[config.mk]
export PLATFORM = asap7
export DESIGN_NAME = led_fader
export DESIGN_NICKNAME = d
export VERILOG_FILES = /design/src/rtl/led_fader.sv
export SDC_FILE = /design/constraint.sdc
export NUM_CORES = 1
export LEC_CHECK = 0
export BUFFER_PORTS_ARGS = -buffer_cell BUFx4_ASAP7_75t_R
export CORE_MARGIN = 2
export CORE_UTILIZATION = 50
export CORNER = TC
export CTS_CLUSTER_DIAMETER = 30
export CTS_CLUSTER_SIZE = 28
export DETAILED_ROUTE_END_ITERATION = 10
export GPL_TIMING_DRIVEN = 1
export HOLD_SLACK_MARGIN = 2.0
export PLACE_DENSITY = 0.69
export REMOVE_ABC_BUFFERS = 1
export SLEW_MARGIN = 40
export SYNTH_ARGS = -nofsm -noshare
export SYNTH_HDL_FRONTEND = slang
export SYNTH_SLANG_ARGS = --single-unit
[constraint.sdc]
# times in ps, capacitances in fF
create_clock -name clk_in -period 520 [get_ports clk_in]
set_input_delay 104 -clock clk_in [delete_from_list [all_inputs] [get_ports clk_in]]
set_output_delay 104 -clock clk_in [all_outputs]
set_load 2 [all_outputs]
[src/rtl/led_fader.sv]
// led_fader
//   Drives CH board LEDs with PWM brightness. Each channel's brightness level
//   ramps one step at a time toward its target: full on when the matching
//   data_in bit is 1, off when it is 0. The LEDs therefore fade instead of
//   switching hard. The module sits between the pattern generator and the LED
//   pins and runs in the same clock domain as both.
//
//   Optional feature: define LED_FADER_GAMMA_EN to map the level to the duty
//   cycle through a square-law (gamma) curve. When the macro is undefined,
//   the duty cycle equals the level.
//
// Parameters
//   CH        number of LED channels (width of data_in / leds)
//   PWM_W     brightness and PWM resolution in bits; MAX = 2**PWM_W-1
//   STEP_DIV  clk_in cycles per brightness step (>= 1)
//
// Ports
//   clk_in   in   1    system clock, rising edge
//   rst      in   1    asynchronous active-high reset
//   data_in  in   CH   target pattern
//   leds     out  CH   registered PWM drive
//   busy     out  1    high while any channel level differs from its target
module led_fader #(
  parameter int CH       = 4,
  parameter int PWM_W    = 4,
  parameter int STEP_DIV = 8
) (
  input  logic          clk_in,
  input  logic          rst,
  input  logic [CH-1:0] data_in,
  output logic [CH-1:0] leds,
  output logic          busy
);

  localparam logic [PWM_W-1:0] MAX  = '1;
  localparam logic [PWM_W-1:0] ZERO = '0;
  // A divider of 1 still needs a 1-bit counter, which stays at 0.
  localparam int              SC_W    = (STEP_DIV > 1) ? $clog2(STEP_DIV) : 1;
  localparam logic [SC_W-1:0] SC_LAST = SC_W'(STEP_DIV - 1);

  logic [CH-1:0]    data_q;
  logic [PWM_W-1:0] pwm_cnt;
  logic [SC_W-1:0]  step_cnt;
  logic             step_tick;
  logic [PWM_W-1:0] level  [CH];
  logic [PWM_W-1:0] target [CH];
  logic [PWM_W-1:0] duty   [CH];

  assign step_tick = (step_cnt == SC_LAST);

  always_comb begin
    for (int i = 0; i < CH; i++) begin
      target[i] = data_q[i] ? MAX : ZERO;
`ifdef LED_FADER_GAMMA_EN
      // Full-width square, then keep the upper half: (level*level) >> PWM_W.
      duty[i] = PWM_W'(({ZERO, level[i]} * {ZERO, level[i]}) >> PWM_W);
`else
      duty[i] = level[i];
`endif
    end
  end

  // busy depends only on registers (level, data_q), so it cannot glitch
  // on data_in.
  always_comb begin
    busy = 1'b0;
    for (int i = 0; i < CH; i++) begin
      busy = busy | (level[i] != target[i]);
    end
  end

  always_ff @(posedge clk_in or posedge rst) begin
    if (rst) begin
      data_q   <= '0;
      pwm_cnt  <= '0;
      step_cnt <= '0;
      leds     <= '0;
      for (int i = 0; i < CH; i++) begin
        level[i] <= ZERO;
      end
    end else begin
      data_q   <= data_in;
      pwm_cnt  <= pwm_cnt + PWM_W'(1);
      step_cnt <= step_tick ? '0 : step_cnt + SC_W'(1);
      for (int i = 0; i < CH; i++) begin
        // Level MAX is forced on so that full brightness has no one-cycle
        // dark gap when pwm_cnt equals MAX.
        leds[i] <= (level[i] == MAX) | (duty[i] > pwm_cnt);
        // Step toward the target. Because equal levels hold, the count
        // stops at 0 and at MAX and never wraps.
        if (step_tick) begin
          if (level[i] < target[i]) begin
            level[i] <= level[i] + PWM_W'(1);
          end else if (level[i] > target[i]) begin
            level[i] <= level[i] - PWM_W'(1);
          end
        end
      end
    end
  end

endmodule

[asap7_excerpts/config.mk]
# Excerpt of asap7/config.mk
# The design's config.mk overrides what is set with ?=.
export DONT_USE_CELLS          = *x1p*_ASAP7* *xp*_ASAP7*
export DONT_USE_CELLS          += SDF* ICG*
export PLACE_DENSITY ?= 0.60
export MIN_ROUTING_LAYER       ?= M2
export MIN_CLK_ROUTING_LAYER   ?= M4
export MAX_ROUTING_LAYER       ?= M7
[asap7_excerpts/tech.lef]
# Excerpt of asap7/lef/asap7_tech_1x_201209.lef
LAYER M1
  TYPE ROUTING ;
  DIRECTION VERTICAL ;
  PITCH 0.036 ;
  WIDTH 0.018 ;
END M1
LAYER M2
  TYPE ROUTING ;
  DIRECTION HORIZONTAL ;
  WIDTH 0.018 ;
  PITCH 0.045 0.036 ;
END M2
LAYER M3
  TYPE ROUTING ;
  DIRECTION VERTICAL ;
  PITCH 0.036 ;
  WIDTH 0.018 ;
END M3
LAYER M4
  TYPE ROUTING ;
  DIRECTION HORIZONTAL ;
  PITCH 0.048 ;
  WIDTH 0.024 ;
END M4
LAYER M5
  TYPE ROUTING ;
  DIRECTION VERTICAL ;
  PITCH 0.048 ;
  WIDTH 0.024 ;
END M5
LAYER M6
  TYPE ROUTING ;
  DIRECTION HORIZONTAL ;
  PITCH 0.064 ;
  WIDTH 0.032 ;
END M6
LAYER M7
  TYPE ROUTING ;
  DIRECTION VERTICAL ;
  PITCH 0.064 ;
  WIDTH 0.032 ;
  TYPE ROUTING ;
  DIRECTION VERTICAL ;
END M7
# Excerpt of asap7/lef/asap7sc7p5t_28_R_1x_220121a.lef
SITE asap7sc7p5t
  CLASS CORE ;
  SIZE 0.054 BY 0.270 ;
END asap7sc7p5t
[asap7_excerpts/setRC.tcl]
# Excerpt of asap7/setRC.tcl
# kohm/um and fF/um, for estimates until the routed wires are extracted.
set_layer_rc -layer M2 -resistance 4.62311E-02 -capacitance 1.84542E-01
set_layer_rc -layer M3 -resistance 3.63251E-02 -capacitance 1.53955E-01
set_layer_rc -layer M4 -resistance 2.03083E-02 -capacitance 1.89434E-01
set_layer_rc -layer M5 -resistance 1.93005E-02 -capacitance 1.71593E-01
set_layer_rc -layer M6 -resistance 1.18619E-02 -capacitance 1.76146E-01
set_layer_rc -layer M7 -resistance 1.25311E-02 -capacitance 1.47030E-01
set_wire_rc -signal -resistance 3.23151E-02 -capacitance 1.73323E-01
set_wire_rc -clock -resistance 5.13971E-02 -capacitance 1.44549E-01
[asap7_excerpts/cells.lib]
/* Parts of the Liberty data used for synthesis and timing (excerpt, values as in the source).
   Cells: for some kinds of gate, the type with the most total area after synthesis (run 1). It also
   covers part of the worst setup path after layout (run 1). Delay tables are given for some arcs of
   that path. All files have the units and conditions of the first. Other cells, attributes and
   tables are omitted. */
/* asap7/lib/NLDM/asap7sc7p5t_INVBUF_RVT_TT_nldm_220122.lib.gz */
library (asap7sc7p5t_INVBUF_RVT_TT_nldm_211120) {
  delay_model : table_lookup;
  capacitive_load_unit (1,ff);
  leakage_power_unit : "1pW";
  time_unit : "1ps";
  voltage_unit : "1V";
  nom_temperature : 25;
  nom_voltage : 0.7;
  operating_conditions (PVT_0P7V_25C) {
    process : 1;
    temperature : 25;
    voltage : 0.7;
  }
  lu_table_template (delay_template_7x7_x1) {
    variable_1 : input_net_transition;
    variable_2 : total_output_net_capacitance;
  }
  cell (BUFx4_ASAP7_75t_R) {
    area : 0.10206;
    pin (Y) {
      direction : output;
      function : "A";
      timing () {
        related_pin : "A";
        timing_sense : positive_unate;
        timing_type : combinational;
        cell_fall (delay_template_7x7_x1) {
          index_1 ("5, 10, 20, 40, 80, 160, 320");
          index_2 ("2.88, 5.76, 11.52, 23.04, 46.08, 92.16, 184.32");
          values ( \
            "26.2343, 29.8807, 35.8191, 46.0612, 65.2762, 102.994, 178.149", \
            "27.8941, 31.5193, 37.4587, 47.7371, 66.9636, 104.715, 179.896", \
            "31.4725, 35.1102, 41.0524, 51.3385, 70.5737, 108.308, 183.491", \
            "38.9116, 42.5448, 48.4766, 58.6905, 77.8623, 115.406, 190.55", \
            "50.9699, 54.8296, 60.9802, 71.3553, 90.5755, 128.231, 203.381", \
            "67.451, 71.7564, 78.3801, 89.2315, 108.58, 146.122, 221.033", \
            "89.6679, 94.5543, 101.947, 113.531, 133.21, 170.792, 245.969" \
          );
        }
      }
    }
    pin (A) {
      direction : input;
      capacitance : 0.538751;
    }
  }
  cell (INVx1_ASAP7_75t_R) {
    area : 0.04374;
    leakage_power () {
      value : 51.1588;
    }
    pin (Y) {
      direction : output;
      function : "!A";
    }
    pin (A) {
      direction : input;
      capacitance : 0.619928;
    }
  }
}
/* asap7/lib/NLDM/asap7sc7p5t_OA_RVT_TT_nldm_211120.lib.gz */
library (asap7sc7p5t_OA_RVT_TT_nldm_211120) {
  cell (OA21x2_ASAP7_75t_R) {
    area : 0.10206;
    leakage_power () {
      value : 177.822;
    }
    pin (Y) {
      direction : output;
      function : "(A1 * B) + (A2 * B)";
    }
    pin (A1) {
      direction : input;
      capacitance : 0.554684;
    }
    pin (A2) {
      direction : input;
      capacitance : 0.584891;
    }
    pin (B) {
      direction : input;
      capacitance : 0.572654;
    }
  }
}
/* asap7/lib/NLDM/asap7sc7p5t_SEQ_RVT_TT_nldm_220123.lib */
library (asap7sc7p5t_SEQ_RVT_TT_nldm_220123) {
  lu_table_template (delay_template_7x7) {
    variable_1 : input_net_transition;
    variable_2 : total_output_net_capacitance;
  }
  cell (DFFASRHQNx1_ASAP7_75t_R) {
    area : 0.37908;
    leakage_power () {
      value : 288.555;
    }
    pin (QN) {
      direction : output;
      function : "IQN";
      timing () {
        related_pin : "CLK";
        timing_sense : non_unate;
        timing_type : rising_edge;
        cell_fall (delay_template_7x7) {
          index_1 ("5, 10, 20, 40, 80, 160, 320");
          index_2 ("0.72, 1.44, 2.88, 5.76, 11.52, 23.04, 46.08");
          values ( \
            "52.3163, 58.133, 67.2161, 80.6453, 102.26, 141.037, 216.121", \
            "54.0278, 59.8579, 68.9454, 82.3745, 103.994, 142.767, 217.848", \
            "57.3852, 63.2169, 72.3062, 85.7377, 107.359, 146.133, 221.215", \
            "63.0432, 68.8819, 77.9739, 91.4094, 113.046, 151.79, 226.828", \
            "71.2421, 77.1001, 86.1947, 99.6339, 121.274, 160.028, 235.072", \
            "82.509, 88.3227, 97.4044, 110.844, 132.466, 171.227, 246.26", \
            "97.6352, 103.419, 112.47, 125.896, 147.549, 186.348, 261.403" \
          );
        }
      }
    }
    pin (CLK) {
      direction : input;
      capacitance : 0.462899;
    }
    pin (D) {
      direction : input;
      capacitance : 0.561679;
    }
    pin (RESETN) {
      direction : input;
      capacitance : 0.73979;
    }
    pin (SETN) {
      direction : input;
      capacitance : 1.07945;
    }
    ff (IQN,IQNN) {
      clear : "!SETN";
      clocked_on : "CLK";
      next_state : "!D";
      preset : "!RESETN";
    }
  }
}
/* asap7/lib/NLDM/asap7sc7p5t_SIMPLE_RVT_TT_nldm_211120.lib.gz */
library (asap7sc7p5t_SIMPLE_RVT_TT_nldm_211120) {
  cell (NAND2x1_ASAP7_75t_R) {
    area : 0.08748;
    leakage_power () {
      value : 91.2355;
    }
    pin (Y) {
      direction : output;
      function : "(!A) + (!B)";
    }
    pin (A) {
      direction : input;
      capacitance : 0.990183;
    }
    pin (B) {
      direction : input;
      capacitance : 0.990331;
    }
  }
}
* The excerpt's cells in the synthesized netlist (run 1) *
instances and area
  cell type         count  area (µm²)
  DFFASRHQNx1       31     11.751
  NAND2x1           20     1.750
  OA21x2            15     1.531
  INVx1             29     1.268
  other types (33)  127    14.930
  total             222    31.230

* Worst setup path after layout (run 1), arc by arc *
With extracted wires. A load is pins plus wire; the timer also models wire resistance, so a delay can differ from the table's value at that load.

start of the path
  path type = register to output
  clock arrival at the launching flip-flop = 49.5 ps

arc by arc
  cell type    pins       edge in and out  input wire delay (ps)  input slew (ps)  fanout  output load (fF)  arc delay (ps)  output arrival (ps)
  DFFASRHQNx1  CLK -> QN  rise -> fall     0.0                    27.6             8       5.59              86.9            136.4
  OR3x1        A -> Y     fall -> fall     0.5                    56.9             3       2.06              44.9            181.7
  OR3x1        C -> Y     fall -> fall     0.1                    22.4             1       1.33              34.6            216.4
  OAI21x1      B -> Y     fall -> rise     0.1                    17.7             2       1.78              12.3            228.8
  AND4x1       D -> Y     rise -> rise     0.1                    26.7             1       0.70              32.8            261.8
  INVx1        A -> Y     rise -> fall     0.1                    14.3             1       0.59              8.2             270.1
  BUFx4        A -> Y     fall -> fall     0.0                    8.0              1       2.20              26.3            296.4

end of the path
  data arrival time = 296.7 ps
  data required time = 416.0 ps
  slack = 119.3 ps

==> results.txt, run 1 <==
The largest individual stage delay along the critical path comes from the cell DFFASRHQNx1. The per-cell via count in the routed design came out at 6.40. The area growth from synthesis to layout came out at 8.68%.

The tree is rooted in a BUFx2. The headroom to the max-slew limit is 70.6%. The proportion of power drawn by combinational gates came out at 44.1%.

The relative contribution of the clock network to total power is 11.6%. The wire length of the first global-routing pass is 832 um. The deepest level of the CTS H-tree is 2.

The detail route stage leaves a number of antenna-violating nets equal to 0. The final routed DRC violation total is 0. At the placement stage, the worst setup path has a slack of 180 ps.

The critical path required time came out at 416 ps. The destination of the worst register-to-register timing path is duty[11]. Among the stages of the critical path, the cell type that occurs most often is OR3x1. The cell-internal power came out at 170 uW. Entering global routing, the biggest net connects 32 pins. The placeable core area is 59.2 sq um. The cell area after technology mapping came out at 31.2 sq um. The post-DP HPWL came out at 353 um.

The maximum clock skew at final layout is 4.10 ps. The tool flagged a number of max-cap violations equal to 0. The number of unique standard cell types used by synthesis is 37. The end-of-flow core utilization came out at 57.3%. The initial utilization of the core area, before any placement, comes to 52.8%. The buffers plus inverters on the worst setup path is 2. The cell taking the most area after synthesis is DFFASRHQNx1. The per-instance average area after synthesis came out at 0.141 sq um. The routed layout has 1978 vias. The cell area reported after detailed placement is 33.5 sq um.

The number of buffers inserted by post-CTS setup repair came out at 0. Counting instances, the worst hold path has a depth of 1. In this run the worst hold path is classified as in -> reg.

The net switching power is 125 uW. The arrival time at the worst endpoint is 297 ps. The chip width came out at 11.9 um. The total die area is 142 sq um.

Setup violations remaining at the end of the flow were counted as 0. STA classifies the critical path startpoint as a flip-flop. The final layout contains routed wiring with a total length of 486 um. The worst register-to-register path begins at duty[9]. The maximum buffer depth of the clock tree came out at 2. The number of detailed-routing iterations run before antenna repair is 2. The worst-case reg-to-reg path depth is 6. The final instance area came out at 33.9 sq um.

The hold violation total from the final report came out at 0. Of the total power, registers draw 44.3%. Adding up every negative setup slack in the final design gives 0 ps. The ratio of final minimum period to clock period came out at 77.1%. The total number of yosys warnings came out at 1. The largest fanout on the critical path is 8. The detailed-route wire length per cell came out at 1.57 um. Buffers inserted to repair hold after CTS numbered 0. The total global routing overflow is 0.

In the post-route analysis, the smallest setup slack over all paths is 119 ps. Synthesis inferred 31 register bits. The number of gates given a new drive strength after cts is 0. The kind of end point of the critical path is a primary output. The switching fraction of total power is 42.4%. The final critical-path required period came out at 401 ps. The floorplan has 28 rows. Traced cell by cell, the critical path runs through OR3x1 -> OR3x1 -> OAI21x1 -> AND4x1 -> INVx1 -> BUFx4. The start-to-end type of the worst setup path is reg -> out. Input and output buffers added on the ports amount to 10. The proportion of synthesized chip area in sequential cells came out at 37.6%.

The vertical extent of the die came out at 11.9 um. The number of design-rule violations left by the first detailed-router iteration came out at 53. The static leakage power is 0.0229 uW. The async set-reset flop share out of synthesis came out at 100%. TritonCTS built the clock tree. The library cell with the highest instance count after synthesis is DFFASRHQNx1. Yosys attributes the largest share of cell area to DFFASRHQNx1 (38%), NAND2x1 (5.6%), OA21x2 (4.9%). The count of inserted antenna diode cells is 0. The placer congestion estimate came out at 0.566.

After detailed placement, the design holds a cell count of 303. The worst-case vdd ir drop came out at 0.00160 V. The commonest cells after synthesis are DFFASRHQNx1 (31), INVx1 (29), NAND2x1 (20), OA21x2 (15), NOR2x1 (12). The max-slew violation count is 0. The via count of the first global-routing pass is 1830. The clock latency at the later pin of the worst-skew pair came out at 50 ps. The boundary pin count is 11.

For the pin with the worst max-slew slack, the measured transition is 94.0 ps. The power per unit of standard cell area is 8680 nW/um^2. Setup repair after global routing left no endpoint under its margin.

After the flow finishes, the layout carries non-filler instances totaling 309. The maximum achievable frequency is 2.50 GHz. The TritonCTS sink count came out at 31. The capture endpoint of the worst hold path is data_q[1]. The flop-to-flop setup slack is 232 ps. The share of layout cells above drive strength 1 is 27.7%.

On the worst path, the slowest cell contributes a delay of 87 ps. The flip-flop cell with the highest count after synthesis is DFFASRHQNx1. The startpoint identified for the worst hold timing path is data_in[1]. The run finished with clean final reports. The number of buffers created by CTS is 5. Broken down by cell family, the worst path's largest delay share belongs to simple AND/OR/NAND/NOR gates. The clock slew seen by the registers of the worst setup and hold paths is 28 ps.

The net total in the final layout came out at 263. The cell count after synthesis came out at 222. The area share of the largest cell type after synthesis came out at 37.6%. Across every metal layer, demand over resource in global routing totals 4.53%.
registers in the layout, summed over array words and instances (netlist names):
signal / flops
duty: 16
data_q: 4
leds: 4
pwm_cnt: 4
step_cnt: 3
layer usage:
metal,track usage [%],wire length [um],up-vias
M1,-,-,755
M2,9.96,191,1144
M6,0,0,0
M5,1.24,12,0
M4,1.52,34,11
M3,9.26,248,68
M7,0,0,-
worst max path at each step:
stage	startpoint	to	slack (ps)	depth (start not counted)
after detailed placement	data_q[0]	busy	180	6
after global routing	data_q[0]	busy	107	6
after floorplan	duty[13]	busy	209	5
after global placement	data_q[0]	busy	181	6
final	data_q[0]	busy	119	6
after CTS	data_q[0]	busy	118	6
power groups by stage:
stage	clock (uW)	combinational (uW)	sequential [uW]
6_report	34.1	130	131
5_1_grt	37.7	138	133
4_1_cts	35.1	130	130
3_5_place_dp	0	130	132
3_3_place_gp	0	130	132
2_1_floorplan	0	117	127
through the flow:
| step | power, uW | hold slack (ps) |
|---|---|---|
| 3_3_place_gp | 261 | 60.2 |
| 6_report | 295 | 58.0 |
| 2_1_floorplan | 245 | 56.8 |
| 5_1_grt | 309 | 52.4 |
| 4_1_cts | 296 | 56.0 |
| 3_5_place_dp | 262 | 60.8 |
cell usage in the layout, fill, tap and decap left out, types with 2 or more instances in the layout:
master and n:
OR2x2 2, XNOR2x2 7, AND3x1 5, XNOR2x1 4, NOR2x2 3, NOR3x1 4
AO32x1 2, FAx1 3, XOR2x2 2, INVx1 29, AOI211x1 3, AND4x1 3
AO22x1 5, DFFASRHQNx1 31, BUFx2 6, OAI21x1 4, OA21x2 15, AND2x2 10
AO21x2 5, OR3x1 6, OA211x2 2, AOI21x1 3, NOR2x1 12, AO221x1 3
AO21x1 10, NAND2x1 20, MAJx2 4, BUFx4 10, TIEHIx1 31, AND5x1 3
logic make-up after synthesis:
kind of cell | count (synthesis) | synth area share (%)
AOI/OAI and AO/OA | 55 | 20.3
xor gates and xnor gates | 13 | 6.86
buffers and inverters | 45 | 9.76
and+or+nand+nor | 70 | 21.7
DFF | 31 | 37.6
other | 1 | 0.140
adders and majority gates | 7 | 3.64
area by class of cell:
class | instances | area [sq um]
Clock buffer | 6 | 0.437
Timing Repair Buffer | 11 | 1.11
Inverter | 29 | 1.27
Fill cell | 332 | 25.3
Tie cell | 31 | 1.36
Tap cell | 56 | 1.63
Sequential cell | 31 | 11.8
Multi-Input combinational cell | 145 | 16.4
No activity file was read; power rests on OpenSTA's default activity.
==> run 2: changes to the inputs <==
Clock period 520 ps to 390 ps, I/O delays scaled along.
==> results.txt, run 2 (same netlist as run 1, synthesis figures left out) <==
The arrival time at the worst endpoint is 297 ps (about the same). The class of the most critical hold timing path was in -> reg (unchanged). The net total in the final layout is 263 (unchanged).

The end-of-flow core utilization is 57.3% (unchanged). The detailed-route wire length per cell is 1.58 um (was 1.57 um). The switching fraction of total power is 42.4% (about the same).

The number of design-rule violations left by the first detailed-router iteration is 50 (was 53). The worst hold margin is 31.8 ps (was 58.0 ps). Setup repair after global routing missed its margin: false (unchanged). The number of gates given a new drive strength after cts was 0 (unchanged). The total die area is 142 sq um (unchanged). Crit path cell chain: OR3x1 -> OR3x1 -> OAI21x1 -> AND4x1 -> INVx1 -> BUFx4 (unchanged).

The vertical extent of the die came out at 11.9 um (unchanged). The placer congestion estimate came out at 0.566 (about the same). The flip-flop count of the largest register after layout came out at 16 (unchanged). The largest fanout on the critical path is 8 (unchanged). The count of hold buffers inserted by post-cts repair is 0 (unchanged). The final routed wirelength across all metal layers came out at 487 um (was 486 um). The number of max-cap violations came out at 0 (unchanged). The boundary pin count is 11 (unchanged). The deepest level of the CTS H-tree is 2 (unchanged). The cell-internal power came out at 226 uW (was 170 uW). The routed via count is 1990 (was 1978). The cell repeated most along the worst path is OR3x1 (unchanged). The number of buffers inserted by post-CTS setup repair came out at 0 (unchanged).

The TritonCTS clock tree is done (unchanged). The quantity of I/O buffers inserted on ports is 10 (unchanged). The worst-case vdd ir drop came out at 0.00196 V (was 0.00160 V). The dominant delay contributor by cell family on the critical path is simple AND/OR/NAND/NOR gates (unchanged).

The wire length of the first global-routing pass came out at 815 um (was 832 um). The fraction of power consumed by sequential logic was 44.3% (about the same). The M4 layer wire length in the routed design came to 29 um (was 34 um). Run status: complete, no violations (unchanged). Commonest cells after routing, fill and taps aside: DFFASRHQNx1 (31), TIEHIx1 (31), INVx1 (29) (unchanged). The power per unit of standard cell area is 11600 nW/um^2 (was 8680 nW/um^2). The proportion of power drawn by combinational gates is 44.1% (about the same). The clock latency at the later pin of the worst-skew pair is 50 ps (about the same). The post-DP HPWL is 352 um (was 353 um).

The max-slew violation count came out at 0 (unchanged). The number of detailed-routing iterations run before antenna repair is 3 (was 2). The largest net degree at the start of global routing came to 32 (unchanged). The headroom to the max-slew limit is 71.1% (was 70.6%). The clock slew seen by the registers of the worst setup and hold paths came out at 28 ps (about the same). The total routed wire length on the M2 layer came to 197 um (was 191 um). The via count of the first global-routing pass came to 1809 (was 1830).

The placement row count is 28 (unchanged). The number of nets still failing antenna checks after routing is 0 (unchanged). The kind of end point of the critical path is a primary output (unchanged). The area growth from synthesis to layout came out at 8.68% (unchanged).

The largest stage delay on the critical path is 87 ps (about the same). The starting utilization of the core area is 52.8% (unchanged). The number of fillers in the final layout came out at 347 (was 332).

The static leakage power came out at 0.0229 uW (unchanged). The final critical-path required period is 375 ps. The critical path required time came out at 312 ps (was 416 ps). The slowest library cell on the worst path is DFFASRHQNx1 (unchanged). The final routed DRC violation total came out at 0 (unchanged). The total global routing overflow is 0 (unchanged).

The slew at the pin closest to its max-slew limit is 92.4 ps (was 94.0 ps). The CTS root buffer is BUFx2 (unchanged). The number of buffers created by CTS is 5 (unchanged). The count of final setup violators came out at 0 (unchanged). The global-route total usage across every layer came out at 4.45% (was 4.53%). The placeable core area came to 59.2 sq um (unchanged). The startpoint type of the worst setup path is a flip-flop (unchanged). The per-cell via count in the routed design is 6.44 (was 6.40).

The start-to-end type of the worst setup path is reg -> out (unchanged). The share of layout cells above drive strength 1 came out at 27.7% (unchanged). The M3 wire length is 248 um (unchanged). The net switching power came out at 167 uW (was 125 uW). The buffers plus inverters on the worst setup path came out at 2 (unchanged). The maximum buffer depth of the clock tree is 2 (unchanged). The ratio of final minimum period to clock period came out at 96.1%. The relative contribution of the clock network to total power came out at 11.6% (about the same).

Timing would allow up to 2.67 GHz. The hold violation total from the final report came out at 0 (unchanged). The count of inserted antenna diode cells came out at 0 (unchanged). The maximum clock skew at final layout came to 3.89 ps (was 4.10 ps). The final setup TNS is 0 ps (unchanged).

The chip width came out at 11.9 um (unchanged). The TritonCTS sink count came to 31 (unchanged).
-- run 2: cell type report --
| type | count | area [sq um] | share of cell area [%] |
|---|---|---|---|
| inverters | 29 | 1.27 | 3.74 |
| tie cells | 31 | 1.36 | 3.99 |
| multi-input cells | 145 | 16.4 | 48.3 |
| repair buffers | 11 | 1.11 | 3.26 |
| clock buffers | 6 | 0.437 | 1.29 |
| well taps | 56 | 1.63 | 4.81 |
| flip-flops and latches | 31 | 11.8 | 34.6 |
-- run 2: per-layer routing --
layer | part of all wire [%] | track usage, % | up-vias
M3 | 51 | 9.09 | 61
M7 | 0 | 0 | -
M6 | 0 | 0 | 0
M5 | 2.5 | 1.24 | 0
M4 | 6.0 | 1.52 | 13
M1 | - | - | 755
M2 | 40 | 9.72 | 1161
-- run 2: stage by stage --
step           std cells  total power [uW]  worst slack [ps]  cell area (sq um)
6_report             309               393              15.2               33.9
5_1_grt              309               412              4.71               33.9
4_1_cts              309               394              14.1               33.9
3_5_place_dp         303               350              75.6               33.5
3_3_place_gp         303               349              76.8               33.5
2_1_floorplan        236               326               105               30.8
-- run 2: final timing paths --
kind | from | endpoint | slack, ps | cells after the start
worst max-delay path | data_q[0] | busy | 15 | 6
worst min-delay path | data_in[0] | data_q[0] | 32 | 1
worst max register to register | duty[9] | duty[11] | 103 | 6
worst min register to register | step_cnt[0] | step_cnt[0] | 62 | 0
max in group asynchronous | rst | duty[8] | 296 | 3
min in group asynchronous | rst | duty[15] | 66 | 3
-- run 2: power by group through the flow --
stage          clock [uW]  combinational, uW  sequential, uW
2_1_floorplan           0                156             170
3_3_place_gp            0                173             176
3_5_place_dp            0                173             177
4_1_cts              46.8                174             174
5_1_grt              50.2                184             178
6_report             45.5                173             174
